## config.mk

```make
export PLATFORM = asap7
export DESIGN_NAME = alu_div_flat
export DESIGN_NICKNAME = d
export VERILOG_FILES = /design/src/rtl/alu_div_if.sv /design/src/rtl/alu_div.sv /design/src/flat_wrapper.sv
export SDC_FILE = /design/constraint.sdc
export NUM_CORES = 1
export LEC_CHECK = 0
export ABC_CLOCK_PERIOD_IN_PS = 660
export BUFFER_PORTS_ARGS = -buffer_cell BUFx4_ASAP7_75t_R
export CELL_PAD_IN_SITES_DETAIL_PLACEMENT = 0
export CELL_PAD_IN_SITES_GLOBAL_PLACEMENT = 2
export CORE_MARGIN = 1.5
export CORE_UTILIZATION = 40
export CORNER = TC
export DETAILED_ROUTE_END_ITERATION = 8
export GPL_TIMING_DRIVEN = 0
export HOLD_SLACK_MARGIN = 8.0
export PLACE_DENSITY = 0.89
export RECOVER_POWER = 50
export REMOVE_ABC_BUFFERS = 1
export SLEW_MARGIN = 20
export SYNTH_ARGS = -nofsm -noshare
export SYNTH_HDL_FRONTEND = slang
export SYNTH_SLANG_ARGS = --single-unit
```

## constraint.sdc

```tcl
# times in ps, capacitances in fF
create_clock -name clk -period 660 [get_ports clk]
set_input_delay 66 -clock clk [delete_from_list [all_inputs] [get_ports clk]]
set_output_delay 66 -clock clk [all_outputs]
set_load 2 [all_outputs]
```

## src/rtl/alu_div_if.sv

```systemverilog
// alu_div_if -- request/result bundle between the execute-stage sequencer and
// the iterative divider.
//   master : drives start/abort/signed_op/wide/dividend/divisor, sees results
//   slave  : the divider; drives busy/done/div_error/quotient/remainder
interface alu_div_if #(
   parameter int WIDTH = 16
);
   logic               start;
   logic               abort;
   logic               signed_op;
   logic               wide;
   logic [2*WIDTH-1:0] dividend;
   logic [WIDTH-1:0]   divisor;
   logic               busy;
   logic               done;
   logic               div_error;
   logic [WIDTH-1:0]   quotient;
   logic [WIDTH-1:0]   remainder;

   modport master (
      output start, abort, signed_op, wide, dividend, divisor,
      input  busy, done, div_error, quotient, remainder
   );

   modport slave (
      input  start, abort, signed_op, wide, dividend, divisor,
      output busy, done, div_error, quotient, remainder
   );
endinterface

```

## src/rtl/alu_div.sv

```systemverilog
// alu_div -- restoring signed/unsigned divider, one quotient bit per cycle.
// Double-width dividend over single-width divisor; N = WIDTH (wide) or WIDTH/2.
// Ports:
//   clk      rising-edge clock
//   reset_n  asynchronous active-low reset
//   bus      alu_div_if.slave: start/abort/signed_op/wide/dividend/divisor in,
//            busy/done/div_error/quotient/remainder out (all registered)
// Flow: IDLE/DONE -start-> SETUP -> ITER (N cycles) -> FIXUP -> DONE.
// SETUP jumps straight to DONE on divide-by-zero or unsigned-range overflow.
module alu_div #(
   parameter int WIDTH = 16
) (
   input  logic     clk,
   input  logic     reset_n,
   alu_div_if.slave bus
);
   localparam int W  = WIDTH;
   localparam int HW = WIDTH / 2;
   localparam int CW = $clog2(WIDTH);
   localparam logic [CW-1:0] LAST_W = CW'(W - 1);
   localparam logic [CW-1:0] LAST_H = CW'(HW - 1);

   typedef enum logic [2:0] {S_IDLE, S_SETUP, S_ITER, S_FIXUP, S_DONE} state_t;
   state_t state, state_nxt;

   // latched request
   logic [2*W-1:0] dvd_r;
   logic [W-1:0]   dvs_r;
   logic           sgn_r, wide_r;
   // working state
   logic [W-1:0]   rem_r;      // partial remainder, always < divisor
   logic [W-1:0]   q_r;        // dividend low bits shift out, quotient bits shift in
   logic [W-1:0]   dvs_q;      // divisor magnitude
   logic           qneg_r, rneg_r;
   logic [CW-1:0]  cnt_r;
   // registered outputs
   logic           err_r;
   logic [W-1:0]   quo_o, rem_o;

   logic           accept;
   // SETUP datapath
   logic [2*W-1:0] dvd_x, dvd_mag, dvd_hi;
   logic [W-1:0]   dvs_x, dvs_mag, q_init;
   logic           dvd_neg, dvs_neg, setup_err;
   // ITER datapath
   logic           next_bit, take;
   logic [W:0]     rem_sh;
   logic [W-1:0]   rem_dif;
   logic           iter_last;
   // FIXUP datapath
   logic [W-1:0]   mask, top, q_mag, r_mag, q_fix, r_fix;
   logic           ovf;

   assign accept = (state == S_IDLE || state == S_DONE) && bus.start && !bus.abort;

   // Narrow operands are sign/zero-extended to full width so one magnitude
   // path serves both modes.
   always_comb begin
      dvd_x = dvd_r;
      dvs_x = dvs_r;
      if (!wide_r) begin
         dvd_x = sgn_r ? {{W{dvd_r[W-1]}}, dvd_r[W-1:0]} : {{W{1'b0}}, dvd_r[W-1:0]};
         dvs_x = sgn_r ? {{HW{dvs_r[HW-1]}}, dvs_r[HW-1:0]} : {{HW{1'b0}}, dvs_r[HW-1:0]};
      end
      dvd_neg   = sgn_r & dvd_x[2*W-1];
      dvs_neg   = sgn_r & dvs_x[W-1];
      dvd_mag   = dvd_neg ? -dvd_x : dvd_x;
      dvs_mag   = dvs_neg ? -dvs_x : dvs_x;
      dvd_hi    = wide_r ? (dvd_mag >> W) : (dvd_mag >> HW);
      // high half >= divisor means the quotient cannot fit in N bits
      setup_err = (dvs_mag == '0) || (dvd_hi >= {{W{1'b0}}, dvs_mag});
      q_init    = wide_r ? dvd_mag[W-1:0] : {{HW{1'b0}}, dvd_mag[HW-1:0]};
   end

   always_comb begin
      next_bit  = wide_r ? q_r[W-1] : q_r[HW-1];
      rem_sh    = {rem_r, next_bit};
      take      = rem_sh >= {1'b0, dvs_q};
      // true difference is < divisor, so W bits hold it exactly
      rem_dif   = rem_sh[W-1:0] - dvs_q;
      iter_last = cnt_r == (wide_r ? LAST_W : LAST_H);
   end

   always_comb begin
      mask  = wide_r ? {W{1'b1}} : {{HW{1'b0}}, {HW{1'b1}}};
      top   = (mask >> 1) + W'(1);               // 2^(N-1)
      q_mag = q_r & mask;                        // drop dividend bits shifted past N
      r_mag = rem_r & mask;
      q_fix = (qneg_r ? -q_mag : q_mag) & mask;
      r_fix = (rneg_r ? -r_mag : r_mag) & mask;
      ovf   = sgn_r && (qneg_r ? (q_mag > top) : (q_mag >= top));
   end

   always_ff @(posedge clk or negedge reset_n) begin
      if (!reset_n) state <= S_IDLE;
      else          state <= state_nxt;
   end

   always_comb begin
      state_nxt = state;
      if (bus.abort) begin
         state_nxt = S_IDLE;
      end else begin
         unique case (state)
            S_IDLE:  if (bus.start) state_nxt = S_SETUP;
            S_SETUP: state_nxt = setup_err ? S_DONE : S_ITER;
            S_ITER:  if (iter_last) state_nxt = S_FIXUP;
            S_FIXUP: state_nxt = S_DONE;
            S_DONE:  state_nxt = bus.start ? S_SETUP : S_IDLE;
            default: state_nxt = S_IDLE;
         endcase
      end
   end

   always_comb begin
      bus.busy = 1'b0;
      bus.done = 1'b0;
      unique case (state)
         S_SETUP, S_ITER, S_FIXUP: bus.busy = 1'b1;
         S_DONE:                   bus.done = 1'b1;
         default: ;
      endcase
   end

   assign bus.div_error = err_r;
   assign bus.quotient  = quo_o;
   assign bus.remainder = rem_o;

   // Results land on the FIXUP->DONE edge so they are visible in the done cycle.
   always_ff @(posedge clk or negedge reset_n) begin
      if (!reset_n) begin
         dvd_r  <= '0;
         dvs_r  <= '0;
         sgn_r  <= 1'b0;
         wide_r <= 1'b0;
         rem_r  <= '0;
         q_r    <= '0;
         dvs_q  <= '0;
         qneg_r <= 1'b0;
         rneg_r <= 1'b0;
         cnt_r  <= '0;
         err_r  <= 1'b0;
         quo_o  <= '0;
         rem_o  <= '0;
      end else if (accept) begin
         dvd_r  <= bus.dividend;
         dvs_r  <= bus.divisor;
         sgn_r  <= bus.signed_op;
         wide_r <= bus.wide;
         err_r  <= 1'b0;
      end else if (!bus.abort) begin
         unique case (state)
            S_SETUP: begin
               rem_r  <= dvd_hi[W-1:0];
               q_r    <= q_init;
               dvs_q  <= dvs_mag;
               qneg_r <= dvd_neg ^ dvs_neg;
               rneg_r <= dvd_neg;
               cnt_r  <= '0;
               if (setup_err) err_r <= 1'b1;
            end
            S_ITER: begin
               rem_r <= take ? rem_dif : rem_sh[W-1:0];
               q_r   <= {q_r[W-2:0], take};
               cnt_r <= cnt_r + CW'(1);
            end
            S_FIXUP: begin
               if (ovf) begin
                  err_r <= 1'b1;
               end else begin
                  quo_o <= q_fix;
                  rem_o <= r_fix;
               end
            end
            default: ;
         endcase
      end
   end
endmodule

```

## src/flat_wrapper.sv

```systemverilog
// flat-port wrapper written by rule: the top's interface ports become plain ports
module alu_div_flat 
#(
   parameter int WIDTH = 16
)
  (clk, reset_n, bus_start, bus_abort, bus_signed_op, bus_wide, bus_dividend, bus_divisor, bus_busy, bus_done, bus_div_error, bus_quotient, bus_remainder);
  alu_div_if #(.WIDTH(WIDTH)) bus_i ();
  input  logic clk;
  input  logic reset_n;
  input wire logic [$bits(bus_i.start)-1:0] bus_start;
  input wire logic [$bits(bus_i.abort)-1:0] bus_abort;
  input wire logic [$bits(bus_i.signed_op)-1:0] bus_signed_op;
  input wire logic [$bits(bus_i.wide)-1:0] bus_wide;
  input wire logic [$bits(bus_i.dividend)-1:0] bus_dividend;
  input wire logic [$bits(bus_i.divisor)-1:0] bus_divisor;
  output wire logic [$bits(bus_i.busy)-1:0] bus_busy;
  output wire logic [$bits(bus_i.done)-1:0] bus_done;
  output wire logic [$bits(bus_i.div_error)-1:0] bus_div_error;
  output wire logic [$bits(bus_i.quotient)-1:0] bus_quotient;
  output wire logic [$bits(bus_i.remainder)-1:0] bus_remainder;
  assign bus_i.start = bus_start;
  assign bus_i.abort = bus_abort;
  assign bus_i.signed_op = bus_signed_op;
  assign bus_i.wide = bus_wide;
  assign bus_i.dividend = bus_dividend;
  assign bus_i.divisor = bus_divisor;
  assign bus_busy = bus_i.busy;
  assign bus_done = bus_i.done;
  assign bus_div_error = bus_i.div_error;
  assign bus_quotient = bus_i.quotient;
  assign bus_remainder = bus_i.remainder;
  alu_div #(.WIDTH(WIDTH)) u_core (.clk(clk), .reset_n(reset_n), .bus(bus_i));
endmodule
```

======== Word-level counts from Yosys, hierarchy flattened ========
Index checks and enable logic that the tools add are counted.
storage, ports and cells
  memories kept ........................... 0
  word-level logic and storage cells ...... 92
  flip-flop bits (word level) ............. 140
  output and inout bits ................... 35
  RAM bits ................................ 0
  latch bits .............................. 0
  ROM bits ................................ 0
  input bits .............................. 54
operators by class
  reductions and logical operators ........ 16
  shifts and indexed selects .............. 0
  equal/unequal tests ..................... 10
  $lt $le $gt $ge ......................... 4
  mux-type cells .......................... 31
  divide/modulo/power cells ............... 0
  $add $sub $neg .......................... 7
  bitwise logic cells ..................... 10
  multipliers ............................. 0
operator list
  operator                 number
  $mux W16                 8
  $mux W32                 3
  $and A16 B16 Y16         4
  $pmux W16 S2             2
  $neg A16 Y16             3
  $ge A32 B16 Y1           1
  $neg A32 Y32             1
  $mux W24                 1
  $ge A17 B16 Y1           1
  $add A15 B1 Y16 const B  1
  $ge A16 B16 Y1           1
  $gt A16 B16 Y1           1
  $logic_not A16 Y1        1
  $sub A16 B16 Y16         1
  $pmux W3 S5              1
  $mux W3                  4
  $mux W1                  9
  $pmux W4 S2              1
  $reduce_and A4 Y1        2
  $eq A3 B2 Y1 const B     2
  $ne A3 B1 Y1 const B     2
  $reduce_and A3 Y1        2
  $add A4 B1 Y4 const B    1
  $eq A4 B4 Y1             1
  18 further kinds         24

======== Depth between registers and ports, before layout ========
Gate-level depths: netlist (run 1).
  word-level depth ........................ 11
  depth in mapped cells ................... 16
  gate-level depth less buffers ........... 15

======== Worst setup path before layout (run 1) ========
No wires, ideal clock.
  path kind ............................... register to register
  from .................................... register u_core.rem_r[0]
  to ...................................... register u_core.rem_r[14]
  library setup time ...................... 18.9 ps
  arrival time ............................ 462.7 ps
  buffers on the path ..................... 1
  required time ........................... 641.1 ps
  clock period less this slack ............ 481.5 ps
  setup slack ............................. 178.5 ps
  stages on the path, launching flop included .. 17
  cell sequence ........................... DFFASRHQNx1 > BUFx6f > XNOR2x1 > AND2x2 > OAI21x1 > AND2x2 > FAx1 > MAJx2 > AO221x1 > AO221x1 > AND4x1 > AO211x2 > AOI21x1 > OR3x1 > XNOR2x2 > AO21x1 > OA21x2
between the ends
  word-level cells in the longest chain between the ends .. 3
  elaborated cells on any way between the ends .. 4
  classes of those cells .................. 1 x add/sub; 1 x order compare; 2 x mux
ends and longest elaborated chain
  what                                                RTL line                      source
  start, declared                                     alu_div.sv:31                 logic [W-1:0] rem_r;
  start signal, assigned                              alu_div.sv:154                rem_r <= dvd_hi[W-1:0];
  start signal, assigned                              alu_div.sv:163                rem_r <= take ? rem_dif : rem_sh[W-1:0];
  $sub A16 B16 Y16 or $ge A17 B16 Y1 (tied branches)  alu_div.sv:80, alu_div.sv:78
  $mux W16 (*)                                        alu_div.sv:163
  $pmux W16 S2 (*)                                    alu_div.sv:152                unique case (state)
Every way passes the cells marked *; elsewhere a longest branch is shown, timed or not.
A chain may end at the register's enable or synchronous reset.

======== Worst setup path in the final report (run 1) ========
  from .................................... register u_core.wide_r
  to ...................................... register u_core.rem_r[14]
between the ends
  word-level cells in the longest chain between the ends .. 5
  elaborated cells on any way between the ends .. 10
  classes of those cells .................. 2 x add/sub; 1 x order compare; 6 x mux; 1 x bitwise
ends and longest elaborated chain
  what                                           RTL line                      source
  start, declared                                alu_div.sv:29                 logic sgn_r, wide_r;
  start signal, assigned                         alu_div.sv:149                wide_r <= bus.wide;
  $mux W32                                       alu_div.sv:61                 if (!wide_r) begin
  $neg A32 Y32 or $and A1 B1 Y1 (tied branches)  alu_div.sv:67, alu_div.sv:65
  $mux W32                                       alu_div.sv:67                 dvd_mag = dvd_neg ? -dvd_x : dvd_x;
  $mux W24                                       alu_div.sv:69                 dvd_hi = wide_r ? (dvd_mag >> W) : (dvd_mag >> HW);
  $pmux W16 S2 (*)                               alu_div.sv:152
Marks and branches as above.

==> results of run 1 <==
-- synthesized netlist by cell type, types with 6 or more instances --
master,count
AND2x2,66
AND3x1,42
AND4x1,17
AND5x1,8
AO21x1,151
AO221x1,10
AO222x2,7
AO22x1,6
AO31x2,7
AOI21x1,24
BUFx2,57
DFFASRHQNx1,140
INVx1,88
MAJx2,9
NAND2x1,39
NOR2x1,77
OA211x2,26
OA21x2,53
OAI21x1,28
OAI22x1,11
OR2x2,37
OR3x1,27
XNOR2x2,72
XOR2x2,18
-- repair_timing --
item / CTS / global route
setup endpoints to repair: 4 / 1
hold buffers: 53 / 0
gates resized for setup: 1 / 0
setup buffers: 0 / 2
gates cloned: 1 / 0
pin swaps: 1 / 0
endpoints found under the hold margin: 99 / 0
-- cell families after synthesis --
kind of cell / after synthesis
compound gates: 347
simple gates: 331
buf+inv: 156
flops: 140
xor+xnor: 93
fa+ha+maj: 11
other cells: 1
-- cell type report --
cell class / instances / area (um2)
tap: 140 / 4.082
fill: 1960 / 189.6
multi-input combinational: 783 / 86.08
timing repair buffer: 156 / 15.31
sequential: 140 / 53.07
clock buffer: 24 / 4.447
clock inverter: 8 / 0.6707
tie: 140 / 6.124
inverter: 90 / 3.980
-- metrics by stage --
step	total power [mW]	utilization (%)
global route	2.159	47.83
CTS	2.083	47.98
global placement	1.809	44.61
floorplan	1.627	-
detailed placement	1.829	45.44
finish	2.078	47.83
-- power by group --
group / internal, mW / switching, mW
logic: 0.717 / 0.581
registers: 0.377 / 0.156
clock network: 0.142 / 0.106
total: 1.24 / 0.842
-- path summary, 6_finish.rpt --
path / start / end / slack (ps) / depth (start not counted)
max: u_core.wide_r / u_core.rem_r[14] / 42 / 18
min: bus_dividend[31] / u_core.dvd_r[31] / 21 / 3
max reg2reg: u_core.wide_r / u_core.rem_r[14] / 42 / 18
min reg2reg: u_core.bus.quotient[15] / u_core.bus.quotient[15] / 57 / 1
max in group asynchronous: reset_n / u_core.bus.remainder[15] / 403 / 4
min in group asynchronous: reset_n / u_core.dvd_r[8] / 44 / 3
-- flip-flops by register name, summed over array words and instances (netlist names) --
| name | count |
|---|---|
| u_core.sgn_r | 1 |
| u_core.rem_r | 16 |
| u_core.dvd_r | 32 |
| u_core.bus.div_error | 1 |
| u_core.rneg_r | 1 |
| u_core.bus.quotient | 16 |
| u_core.wide_r | 1 |
| u_core.cnt_r | 4 |
| u_core.qneg_r | 1 |
| u_core.state | 3 |
| u_core.q_r | 16 |
| u_core.bus.remainder | 16 |
| u_core.dvs_q | 16 |
| u_core.dvs_r | 16 |
-- routing by layer --
layer / wire length [um] / vias up
M7: 0 / -
M6: 0 / 0
M5: 60 / 0
M4: 205 / 61
M3: 1539 / 440
M2: 1342 / 5939
M1: - / 4083
-- worst register-to-register path, stage by stage (launching register included) --
cell and delay [ps]:
DFFASRHQNx1 65, BUFx2 37, BUFx6f 31, BUFx6f 25, INVx3 42, AOI21x1 39
OAI21x1 21, AND2x2 28, FAx1 26, MAJx2 38, AO221x1 33, AND2x2 25
OA211x2 34, AO211x2 29, AND3x1 18, OR3x1 30, XNOR2x2 29, AO21x1 21
OA21x2 23
==> results by group, run 1 <==
Status
  • Status: completed

Worst setup path
  • Crit path DAT: around 680 ps
  • Crit-path cells: BUFx2 > BUFx6f > BUFx6f > INVx3 > AOI21x1 > OAI21x1 > AND2x2 > FAx1 > MAJx2 > AO221x1 > AND2x2 > OA211x2 > AO211x2 > AND3x1 > OR3x1 > XNOR2x2 > AO21x1 > OA21x2
  • Crit path max fanout: 26
  • CP Buf/Inv Count: 4
  • Worst EP required: just over 700 ps
  • Critical path type: reg2reg
  • Family with the most delay on the worst path: compound AO/OA/AOI/OAI gates
  • Slowest-stage cell, CP: DFFASRHQNx1
  • CP peak stage delay: about 65 ps
  • Setup crit end kind: flop
  • CP startpoint kind: flop

GRT
  • First-pass GRT wire length: approximately 5000 um
  • Grt M2 use: 18.16%
  • M3 usage: 15.47%
  • Pin count of the biggest net entering global routing: 55
  • Vias in the first global route: 9677
  • M4 usage: 1.995%
  • Remaining global-route overflow: 0
  • Overall routing resource usage: between 7 and 8%
  • Most used routing layer in global routing: M2

Place
  • DP Wirelength: around 2400 um
  • Setup WS pre-CTS: -12.10 ps
  • Placed Cells: ~1400
  • Placer congestion estimate: 0.5925
  • Buffers added on ports: 88
  • DP Area: around 170 um2

Layout
  • Layout net count: 1384
  • Post-route cell area: 173.8 um2
  • Most frequent cells in the layout: AO21x1 (151), DFFASRHQNx1 (140), TIEHIx1 (140)
  • Most common cell after layout, fill and taps aside: AO21x1
  • Layout overhead on the synthesized area: 17.33%
  • Final non-filler cell total: between 1000 and 1500
  • Layout cell share with drive strength beyond 1: 37.36%
  • Number of diodes: 0

Logic synthesis
  • Post-synthesis adder-cell area fraction: 1.073%
  • Largest family of logic cells by synthesized area: compound AO/OA/AOI/OAI gates
  • Ys flop type: DFFASRHQNx1
  • Post-synthesis xor/xnor area fraction: 10.10%
  • Ys Warns: 1
  • Compound-Gate Fraction of Synth Area: 26.13%
  • Cell variety after synth: 45
  • Leading area contributor after synthesis: DFFASRHQNx1
  • Avg Cell Area, Syn: 0.1373 um2
  • Post-Synthesis Cells: 1079
  • Synth top area cells: DFFASRHQNx1 (36%), AO21x1 (8.9%), XNOR2x2 (7.8%), NOR2x1 (4.5%), AND2x2 (3.9%)
  • FF+latch count, synth: 140
  • Post-synth ARST share: 100.0%
  • Post-Syn Area: 148.1 um2
  • Top cell type's share of synthesized area: around 36%
  • Synthesized-area fraction occupied by and/or/nand/nor cells: 20.66%
  • Seq/Total Area, Yosys: 35.83%

Clocking
  • H-Tree Depth: 4
  • CTS Sinks: 140
  • Clock Latency Late Sink: 89 ps
  • CTS max path bufs: 2
  • Worst-path clk slew: 18 ps
  • CTS tree: done
  • Root Driver: BUFx4
  • Number of buffers created by CTS: 17

STA
  • Slew margin rel.: 22.73%
  • Setup WS post-layout: 41.90 ps
  • Clock Skews: 8.786 ps
  • Setup violators final: 0
  • Worst slew pin tran: 247.3 ps
  • Period utilization: 93.65%
  • Slew Limit Fails: 0
  • Fmax: 1.618 GHz
  • Tmin final: between 600 and 700 ps
  • Total negative slack: 0 ps
  • Final count of hold timing violations: 0
  • RSZ-0062 raised after global routing: no
  • Fin Hold WS: 20.67 ps

Flow run
  • Maxcap violations: 0

Detailed routing
  • DRC Markers: 0
  • Via-to-Cell Ratio: about 7
  • Routed len/inst: about 2.1 um
  • 1st-pass router iterations: 4
  • Drt first-iter violations: 280
  • Final antenna-violating net count: 0
  • Final WL: 3147 um
  • Vias: 10520

Floorplan
  • Row count: 70
  • Die extent in x: 22.24 um
  • Initial core utilization: 40.76%
  • Die Height: 22.24 um
  • Io pins: 89
  • CORE AREA: 363.3 um2
  • Die Area: around 490 um2

Power and ir drop
  • PwrDens: approximately 12000 nW/um2
  • Max IR drop VDD: 3132 uV
  • Static Leak: 127.2 nW

Hold path
  • Worst Hold Class: in2reg
(Power assumes the default switching activity.)
==> run 2: changes to the inputs <==
Settings changed: CORE_MARGIN 1.5 to 0.75, PLACE_DENSITY 0.89 to unset, PLACE_DENSITY_LB_ADDON set to 0.3.
==> run 2 against run 1 <==
Net effect:
- global-route usage up 1.1 points
- largest cell class unchanged
- register-to-register slack worse by 27 ps
- count of clock-buffer cells in the layout down 4
- utilization fell by 0.74 points
- via count is 0.61% lower
- fmax decreased by 4.1%
==> results by group, run 2 (synthesis results as in run 1) <==
STA
  • Final count of hold timing violations: 0 (unchanged)
  • Worst slew pin tran: 222.5 ps (was 247.3 ps)
  • Clock Skews: 5.867 ps (was 8.786 ps)
  • Fmax: 1.551 GHz (was 1.618 GHz)
  • Slew Limit Fails: 0 (unchanged)
  • Period utilization: 97.68% (was 93.65%)
  • RSZ-0062 raised after global routing: no (unchanged)
  • Tmin final: 644.7 ps (was 618.1 ps)
  • Slew margin rel.: 30.47% (was 22.73%)
  • Setup violators final: 0 (unchanged)

GRT
  • Vias in the first global route: 9465 (was 9677)
  • First-pass GRT wire length: 4831 um (was 4994 um)
  • Pin count of the biggest net entering global routing: 44 (was 55)
  • Remaining global-route overflow: 0 (unchanged)
  • Overall routing resource usage: 8.758% (was 7.647%)

Detailed routing
  • Vias: 10460 (was 10520)
  • Final WL: 3078 um (was 3147 um)
  • Via-to-Cell Ratio: 7.062 (was 7.105)
  • Final antenna-violating net count: 0 (unchanged)
  • 1st-pass router iterations: 4 (unchanged)
  • DRC Markers: 0 (unchanged)
  • Routed len/inst: 2.078 um (was 2.125 um)
  • Drt first-iter violations: 322 (was 280)

Layout
  • Layout overhead on the synthesized area: 17.15% (was 17.33%)
  • Max FFs per register: 32 (unchanged)
  • Most frequent cells in the layout: AO21x1 (151), DFFASRHQNx1 (140), TIEHIx1 (140) (unchanged)
  • Number of diodes: 0 (unchanged)
  • Largest Register: u_core.dvd_r (unchanged)
  • Post-route cell area: 173.5 um2 (was 173.8 um2)
  • Util after Layout: 47.08% (was 47.83%)
  • Layout cell share with drive strength beyond 1: 37.27% (was 37.36%)
  • Layout net count: 1382 (was 1384)
  • Most common cell after layout, fill and taps aside: AO21x1 (unchanged)
  • Fill cell count: 1942 (was 1960)

Clocking
  • Number of buffers created by CTS: 17 (unchanged)
  • H-Tree Depth: 4 (unchanged)
  • CTS tree: done (unchanged)
  • Root Driver: BUFx4 (unchanged)
  • Clock Latency Late Sink: 87 ps (was 89 ps)
  • CTS Sinks: 140 (unchanged)
  • Setup Buffers After CTS: 0 (unchanged)
  • Worst-path clk slew: 17 ps (was 18 ps)
  • CTS max path bufs: 2 (unchanged)

Hold path
  • Worst Hold Class: in2reg (unchanged)

Worst setup path
  • Crit-path cells: BUFx6f > BUFx6f > BUFx6f > BUFx6f > AND2x2 > AOI21x1 > OAI21x1 > AND2x2 > FAx1 > MAJx2 > AO221x1 > AO221x1 > AND4x1 > AO211x2 > AOI21x1 > OR3x1 > XNOR2x2 > AO21x1 > OA21x2 (was BUFx2 > BUFx6f > BUFx6f > INVx3 > AOI21x1 > OAI21x1 > AND2x2 > FAx1 > MAJx2 > AO221x1 > AND2x2 > OA211x2 > AO211x2 > AND3x1 > OR3x1 > XNOR2x2 > AO21x1 > OA21x2)
  • Family with the most delay on the worst path: compound AO/OA/AOI/OAI gates (unchanged)
  • CP startpoint kind: flop (unchanged)
  • Setup crit end kind: flop (unchanged)
  • Critical path type: reg2reg (unchanged)
  • CP Buf/Inv Count: 4 (unchanged)
  • Crit path max fanout: 16 (was 26)
  • CP peak stage delay: 91 ps (was 65 ps)
  • Slowest-stage cell, CP: DFFASRHQNx1 (unchanged)
  • Cell mode on critical path: BUFx6f
  • Crit path DAT: 711 ps (was 682 ps)
  • Worst EP required: 726 ps (was 724 ps)

Power and ir drop
  • Total power: 2.066 mW (was 2.078 mW)
  • Internal power: 1.219 mW (was 1.236 mW)
  • PwrDens: 11910 nW/um2 (was 11960 nW/um2)
  • Comb pwr share: 62.6% (was 62.5%)
  • Sw Ratio: 40.98% (was 40.54%)
  • Max IR drop VDD: 2760 uV (was 3132 uV)
  • Static Leak: 126.8 nW (was 127.2 nW)
  • Sequential share of power: 25.9% (was 25.6%)
  • Switching pwr: 0.8467 mW (was 0.8424 mW)
  • Clock Power Share: 11.5% (was 11.9%)

Floorplan
  • Initial core utilization: 40.19% (was 40.76%)
  • Die Area: 430.2 um2 (was 494.7 um2)
  • CORE AREA: 368.5 um2 (was 363.3 um2)
  • Io pins: 89 (unchanged)
  • Die Height: 20.74 um (was 22.24 um)
  • Die extent in x: 20.74 um (was 22.24 um)
  • Row count: 71 (was 70)

Place
  • Placer congestion estimate: 0.5631 (was 0.5925)
  • DP Wirelength: 2316 um (was 2381 um)
  • DP Area: 165.5 um2 (was 165.1 um2)
  • Buffers added on ports: 88 (unchanged)

Status
  • Status: completed (unchanged)

Flow run
  • Maxcap violations: 0 (unchanged)
run 2: changes by cell type in the layout (fill, tap and decap cells not counted), sizes merged:
| cell | before | now |
|---|---|---|
| INV | 98 | 102 |
| BUF | 180 | 174 |
run 2: timing repair:
action / in CTS / in global routing
gates resized for setup: 0 / 0
endpoints found under the setup margin: 0 / 1
hold buffers: 52 / 1
endpoints found under the hold margin: 75 / 2
run 2: worst register-to-register path, stage delays in order (launching register included):
cell and delay (ps):
DFFASRHQNx1 91, BUFx6f 40, BUFx6f 27, BUFx6f 29
BUFx6f 29, AND2x2 30, AOI21x1 23, OAI21x1 19
AND2x2 29, FAx1 32, MAJx2 35, AO221x1 28
AO221x1 31, AND4x1 38, AO211x2 31, AOI21x1 12
OR3x1 31, XNOR2x2 30, AO21x1 18, OA21x2 22
run 2: final cells by class:
type / count / area [um2] / share of cell area [%]
flip-flops and latches: 140 / 53.07 / 30.59
well taps: 142 / 4.141 / 2.387
clock inverters: 12 / 1.079 / 0.6218
tie cells: 140 / 6.124 / 3.529
repair buffers: 154 / 15.22 / 8.773
inverters: 90 / 3.966 / 2.286
clock buffers: 20 / 3.820 / 2.202
multi-input cells: 783 / 86.08 / 49.61
run 2: metrics by stage:
| stage | worst slack [ps] | instances | setup TNS (ps) | hold WS, ps |
|---|---|---|---|---|
| after floorplan | -43.81 | 1152 | -172.0 | 44.84 |
| after global placement | -183.7 | 1382 | -4635 | 57.36 |
| after detailed placement | 24.69 | 1395 | 0 | 57.45 |
| after CTS | 20.29 | 1479 | 0 | 8.026 |
| after global routing | 0.3804 | 1481 | 0 | 15.01 |
| final | 15.30 | 1481 | 0 | 22.97 |
run 2: layer usage:
metal / GRT usage (%) / wire [um] / vias to the layer above
M2: 22.26 / 1375 / 5918
M1: - / - / 4078
M6: 0 / 0 / 0
M3: 16.92 / 1464 / 408
M5: 2.073 / 59 / 0
M4: 1.696 / 179 / 55
M7: 0 / 0 / -
run 2: path summary, 6_finish.rpt:
| check | start | cells after the start | slack (ps) | end |
|---|---|---|---|---|
| max in group asynchronous | reset_n | 6 | 331 | u_core.dvd_r[10] |
| setup / recovery | u_core.wide_r | 19 | 15 | u_core.rem_r[14] |
| hold reg to reg | u_core.bus.remainder[9] | 1 | 56 | u_core.bus.remainder[9] |
| min in group asynchronous | reset_n | 4 | 44 | u_core.bus.remainder[13] |
| setup reg to reg | u_core.wide_r | 19 | 15 | u_core.rem_r[14] |
| hold / removal | bus_divisor[6] | 3 | 23 | u_core.dvs_r[6] |
run 2: power by group through the flow:
stage / registers, mW / clock network [mW] / logic (mW)
final: 0.534 / 0.239 / 1.29
after global routing: 0.545 / 0.250 / 1.36
after CTS: 0.534 / 0.243 / 1.30
after detailed placement: 0.539 / 0 / 1.29
after global placement: 0.549 / 0 / 1.26
after floorplan: 0.519 / 0 / 1.11
==> run 3: changes to the inputs <==
--- a/config.mk
+++ b/config.mk
@@ -10,5 +10,5 @@
 export CELL_PAD_IN_SITES_DETAIL_PLACEMENT = 0
 export CELL_PAD_IN_SITES_GLOBAL_PLACEMENT = 2
-export CORE_MARGIN = 0.75
+export CORE_MARGIN = 0.5
 export CORE_UTILIZATION = 40
 export CORNER = TC
@@ -19,5 +19,5 @@
 export RECOVER_POWER = 50
 export REMOVE_ABC_BUFFERS = 1
-export SLEW_MARGIN = 20
+export SLEW_MARGIN = 40
 export SYNTH_ARGS = -nofsm -noshare
 export SYNTH_HDL_FRONTEND = slang
==> constraint.sdc (replaced) <==
# times in ps, capacitances in fF
create_clock -name clk -period 660 [get_ports clk]
set_input_delay 99 -clock clk [delete_from_list [all_inputs] [get_ports clk]]
set_output_delay 99 -clock clk [all_outputs]
set_load 2 [all_outputs]
==> run 3 against run 2 <==
Net effect:
- non-clock buffer count shrank 34
- clock power grew 5%
- register-to-register slack gained 12 ps
- count of clock-buffer cells in the layout rose by 1
- sequential share of layout area increased by 0.36 points
- clock skew is 0.58 ps higher
- die area fell by 4.8%
- flip-flop and latch count did not move
- design area decreased by 1.2%
- worst hold slack gained 15 ps
- global-route usage is 0.34 points higher
- utilization fell by 0.41 points
- largest cell class unchanged
==> results by group, run 3 (synthesis results as in run 1) <==
Status
  • Status: completed (unchanged)

Detailed routing
  • Final WL: 3022 um (was 3078 um)
  • Final antenna-violating net count: 0 (unchanged)
  • DRC Markers: 0 (unchanged)
  • Vias: 10190 (was 10460)
  • Drt first-iter violations: 250 (was 322)
  • Via-to-Cell Ratio: 7.051 (was 7.062)
  • 1st-pass router iterations: 4 (unchanged)
  • Wire length on M2: 1349 um (was 1375 um)
  • Routed len/inst: 2.091 um (was 2.078 um)
  • M4 wire length: 181 um (was 179 um)
  • Routed wl M3: 1435 um (was 1464 um)

Layout
  • Util after Layout: 46.67% (was 47.08%)
  • Max FFs per register: 32 (unchanged)
  • Post-route cell area: 171.5 um2 (was 173.5 um2)
  • Layout cell share with drive strength beyond 1: 35.53% (was 37.27%)
  • Layout net count: 1347 (was 1382)
  • Layout overhead on the synthesized area: 15.80% (was 17.15%)
  • Multi-input gate area: 85.85 um2 (was 86.08 um2)
  • Most common cell after layout, fill and taps aside: AO21x1 (unchanged)
  • Number of diodes: 0 (unchanged)
  • Largest Register: u_core.dvd_r (unchanged)
  • Final non-filler cell total: 1445 (was 1481)
  • FF+latch area: 53.07 um2 (unchanged)
  • Most frequent cells in the layout: AO21x1 (151), DFFASRHQNx1 (140), TIEHIx1 (140) (unchanged)
  • Fill cell count: 2018 (was 1942)

STA
  • Fin Hold WS: 38.12 ps (was 22.97 ps)
  • Period utilization: 95.94% (was 97.68%)
  • Fmax: 1.579 GHz (was 1.551 GHz)
  • Slew Limit Fails: 0 (unchanged)
  • Final count of hold timing violations: 0 (unchanged)
  • Slew margin rel.: 7.217% (was 30.47%)
  • RSZ-0062 raised after global routing: no (unchanged)
  • Worst slew pin tran: 296.9 ps (was 222.5 ps)
  • Setup WS post-layout: 26.82 ps (was 15.30 ps)
  • Clock Skews: 6.449 ps (was 5.867 ps)
  • Setup violators final: 0 (unchanged)
  • Total negative slack: 0 ps (unchanged)
  • Tmin final: 633.2 ps (was 644.7 ps)

Clocking
  • Clock Latency Late Sink: 87 ps (about the same)
  • Worst-path clk slew: 19 ps (was 17 ps)
  • CTS max path bufs: 2 (unchanged)
  • CTS tree: done (unchanged)
  • H-Tree Depth: 4 (unchanged)
  • CTS Sinks: 140 (unchanged)
  • Number of buffers created by CTS: 17 (unchanged)
  • Post-CTS Resized: 0 (unchanged)
  • Root Driver: BUFx4 (unchanged)

Worst setup path
  • Setup crit end kind: flop (unchanged)
  • Crit path DAT: 700 ps (was 711 ps)
  • Slowest-stage cell, CP: DFFASRHQNx1 (unchanged)
  • CP Buf/Inv Count: 5 (was 4)
  • Crit path max fanout: 12 (was 16)
  • Family with the most delay on the worst path: compound AO/OA/AOI/OAI gates (unchanged)
  • Critical path type: reg2reg (unchanged)
  • Cell mode on critical path: BUFx4f (was BUFx6f)
  • Crit-path cells: BUFx3 > BUFx4f > BUFx4f > BUFx4f > BUFx6f > AND2x2 > AOI21x1 > OAI21x1 > AND2x2 > FAx1 > MAJx2 > AO221x1 > AO221x1 > AND4x1 > AO211x2 > AOI21x1 > OR3x1 > XNOR2x2 > AO21x1 > OA21x2 (was BUFx6f > BUFx6f > BUFx6f > BUFx6f > AND2x2 > AOI21x1 > OAI21x1 > AND2x2 > FAx1 > MAJx2 > AO221x1 > AO221x1 > AND4x1 > AO211x2 > AOI21x1 > OR3x1 > XNOR2x2 > AO21x1 > OA21x2)
  • CP startpoint kind: flop (unchanged)
  • Worst EP required: 727 ps (was 726 ps)
  • CP peak stage delay: 62 ps (was 91 ps)

Floorplan
  • Die Height: 20.24 um (was 20.74 um)
  • Die Area: 409.7 um2 (was 430.2 um2)
  • CORE AREA: 367.5 um2 (was 368.5 um2)
  • Row count: 71 (unchanged)
  • Initial core utilization: 40.30% (was 40.19%)
  • Die extent in x: 20.24 um (was 20.74 um)
  • Io pins: 89 (unchanged)

Place
  • Buffers added on ports: 88 (unchanged)
  • DP Area: 167.1 um2 (was 165.5 um2)
  • Placed Cells: 1410 (was 1395)
  • Placer congestion estimate: 0.5862 (was 0.5631)
  • Setup WS pre-CTS: 4.579 ps (was 24.69 ps)
  • DP Wirelength: 2340 um (was 2316 um)

GRT
  • Remaining global-route overflow: 0 (unchanged)
  • Overall routing resource usage: 9.100% (was 8.758%)
  • Vias in the first global route: 9337 (was 9465)
  • Pin count of the biggest net entering global routing: 61 (was 44)
  • First-pass GRT wire length: 4769 um (was 4831 um)

Flow run
  • Maxcap violations: 0 (unchanged)

Hold path
  • Worst Hold Class: in2reg (unchanged)

Power and ir drop
  • Static Leak: 127.2 nW (was 126.8 nW)
  • PwrDens: 12150 nW/um2 (was 11910 nW/um2)
  • Max IR drop VDD: 2937 uV (was 2760 uV)
  • Total power: 2.083 mW (was 2.066 mW)
[run 3: cell count changes in the layout (fill, tap and decap cells not counted), moves of 2 or more]
cell     change
BUFx12       +2
INVx3        -3
BUFx4f       +9
BUFx3        +3
BUFx6f       +4
BUFx2       -51
BUFx16f      -4
BUFx10       +4
[run 3: cell type report]
class / count / share of cell area, %
clock buffers: 21 / 2.423
clock inverters: 10 / 0.5696
inverters: 90 / 2.312
multi-input cells: 782 / 50.06
flip-flops and latches: 140 / 30.94
well taps: 142 / 2.414
tie cells: 140 / 3.571
repair buffers: 120 / 7.711
[run 3: timing repair]
item	CTS	global route
hold buffers	1	0
setup buffers	1	0
endpoints found under the setup margin	1	0
hold endpoints to repair	3	0
[run 3: power breakdown]
part | total (mW) | switching [mW] | internal (mW) | leakage (nW)
Combinational | 1.30 | 0.579 | 0.723 | 96.2
Clock | 0.250 | 0.112 | 0.138 | 7.39
Sequential | 0.531 | 0.154 | 0.377 | 23.6
Total | 2.08 | 0.845 | 1.24 | 127
[run 3: path summary, 6_finish.rpt]
kind / cells after the start / slack, ps / from / to
worst max-delay path: 20 / 27 / u_core.wide_r / u_core.rem_r[14]
worst min-delay path: 2 / 38 / bus_dividend[12] / u_core.dvd_r[12]
worst max register to register: 20 / 27 / u_core.wide_r / u_core.rem_r[14]
worst min register to register: 1 / 57 / u_core.bus.remainder[14] / u_core.bus.remainder[14]
max in group asynchronous: 4 / 297 / reset_n / u_core.dvd_r[10]
min in group asynchronous: 2 / 40 / reset_n / u_core.bus.remainder[14]
[run 3: layer usage]
layer	track usage (%)	share of wire [%]	up-vias
M1	-	-	4006
M2	23.32	45	5755
M3	17.48	47	371
M4	1.840	6.0	56
M5	1.989	1.9	0
M6	0	0	0
M7	0	0	-
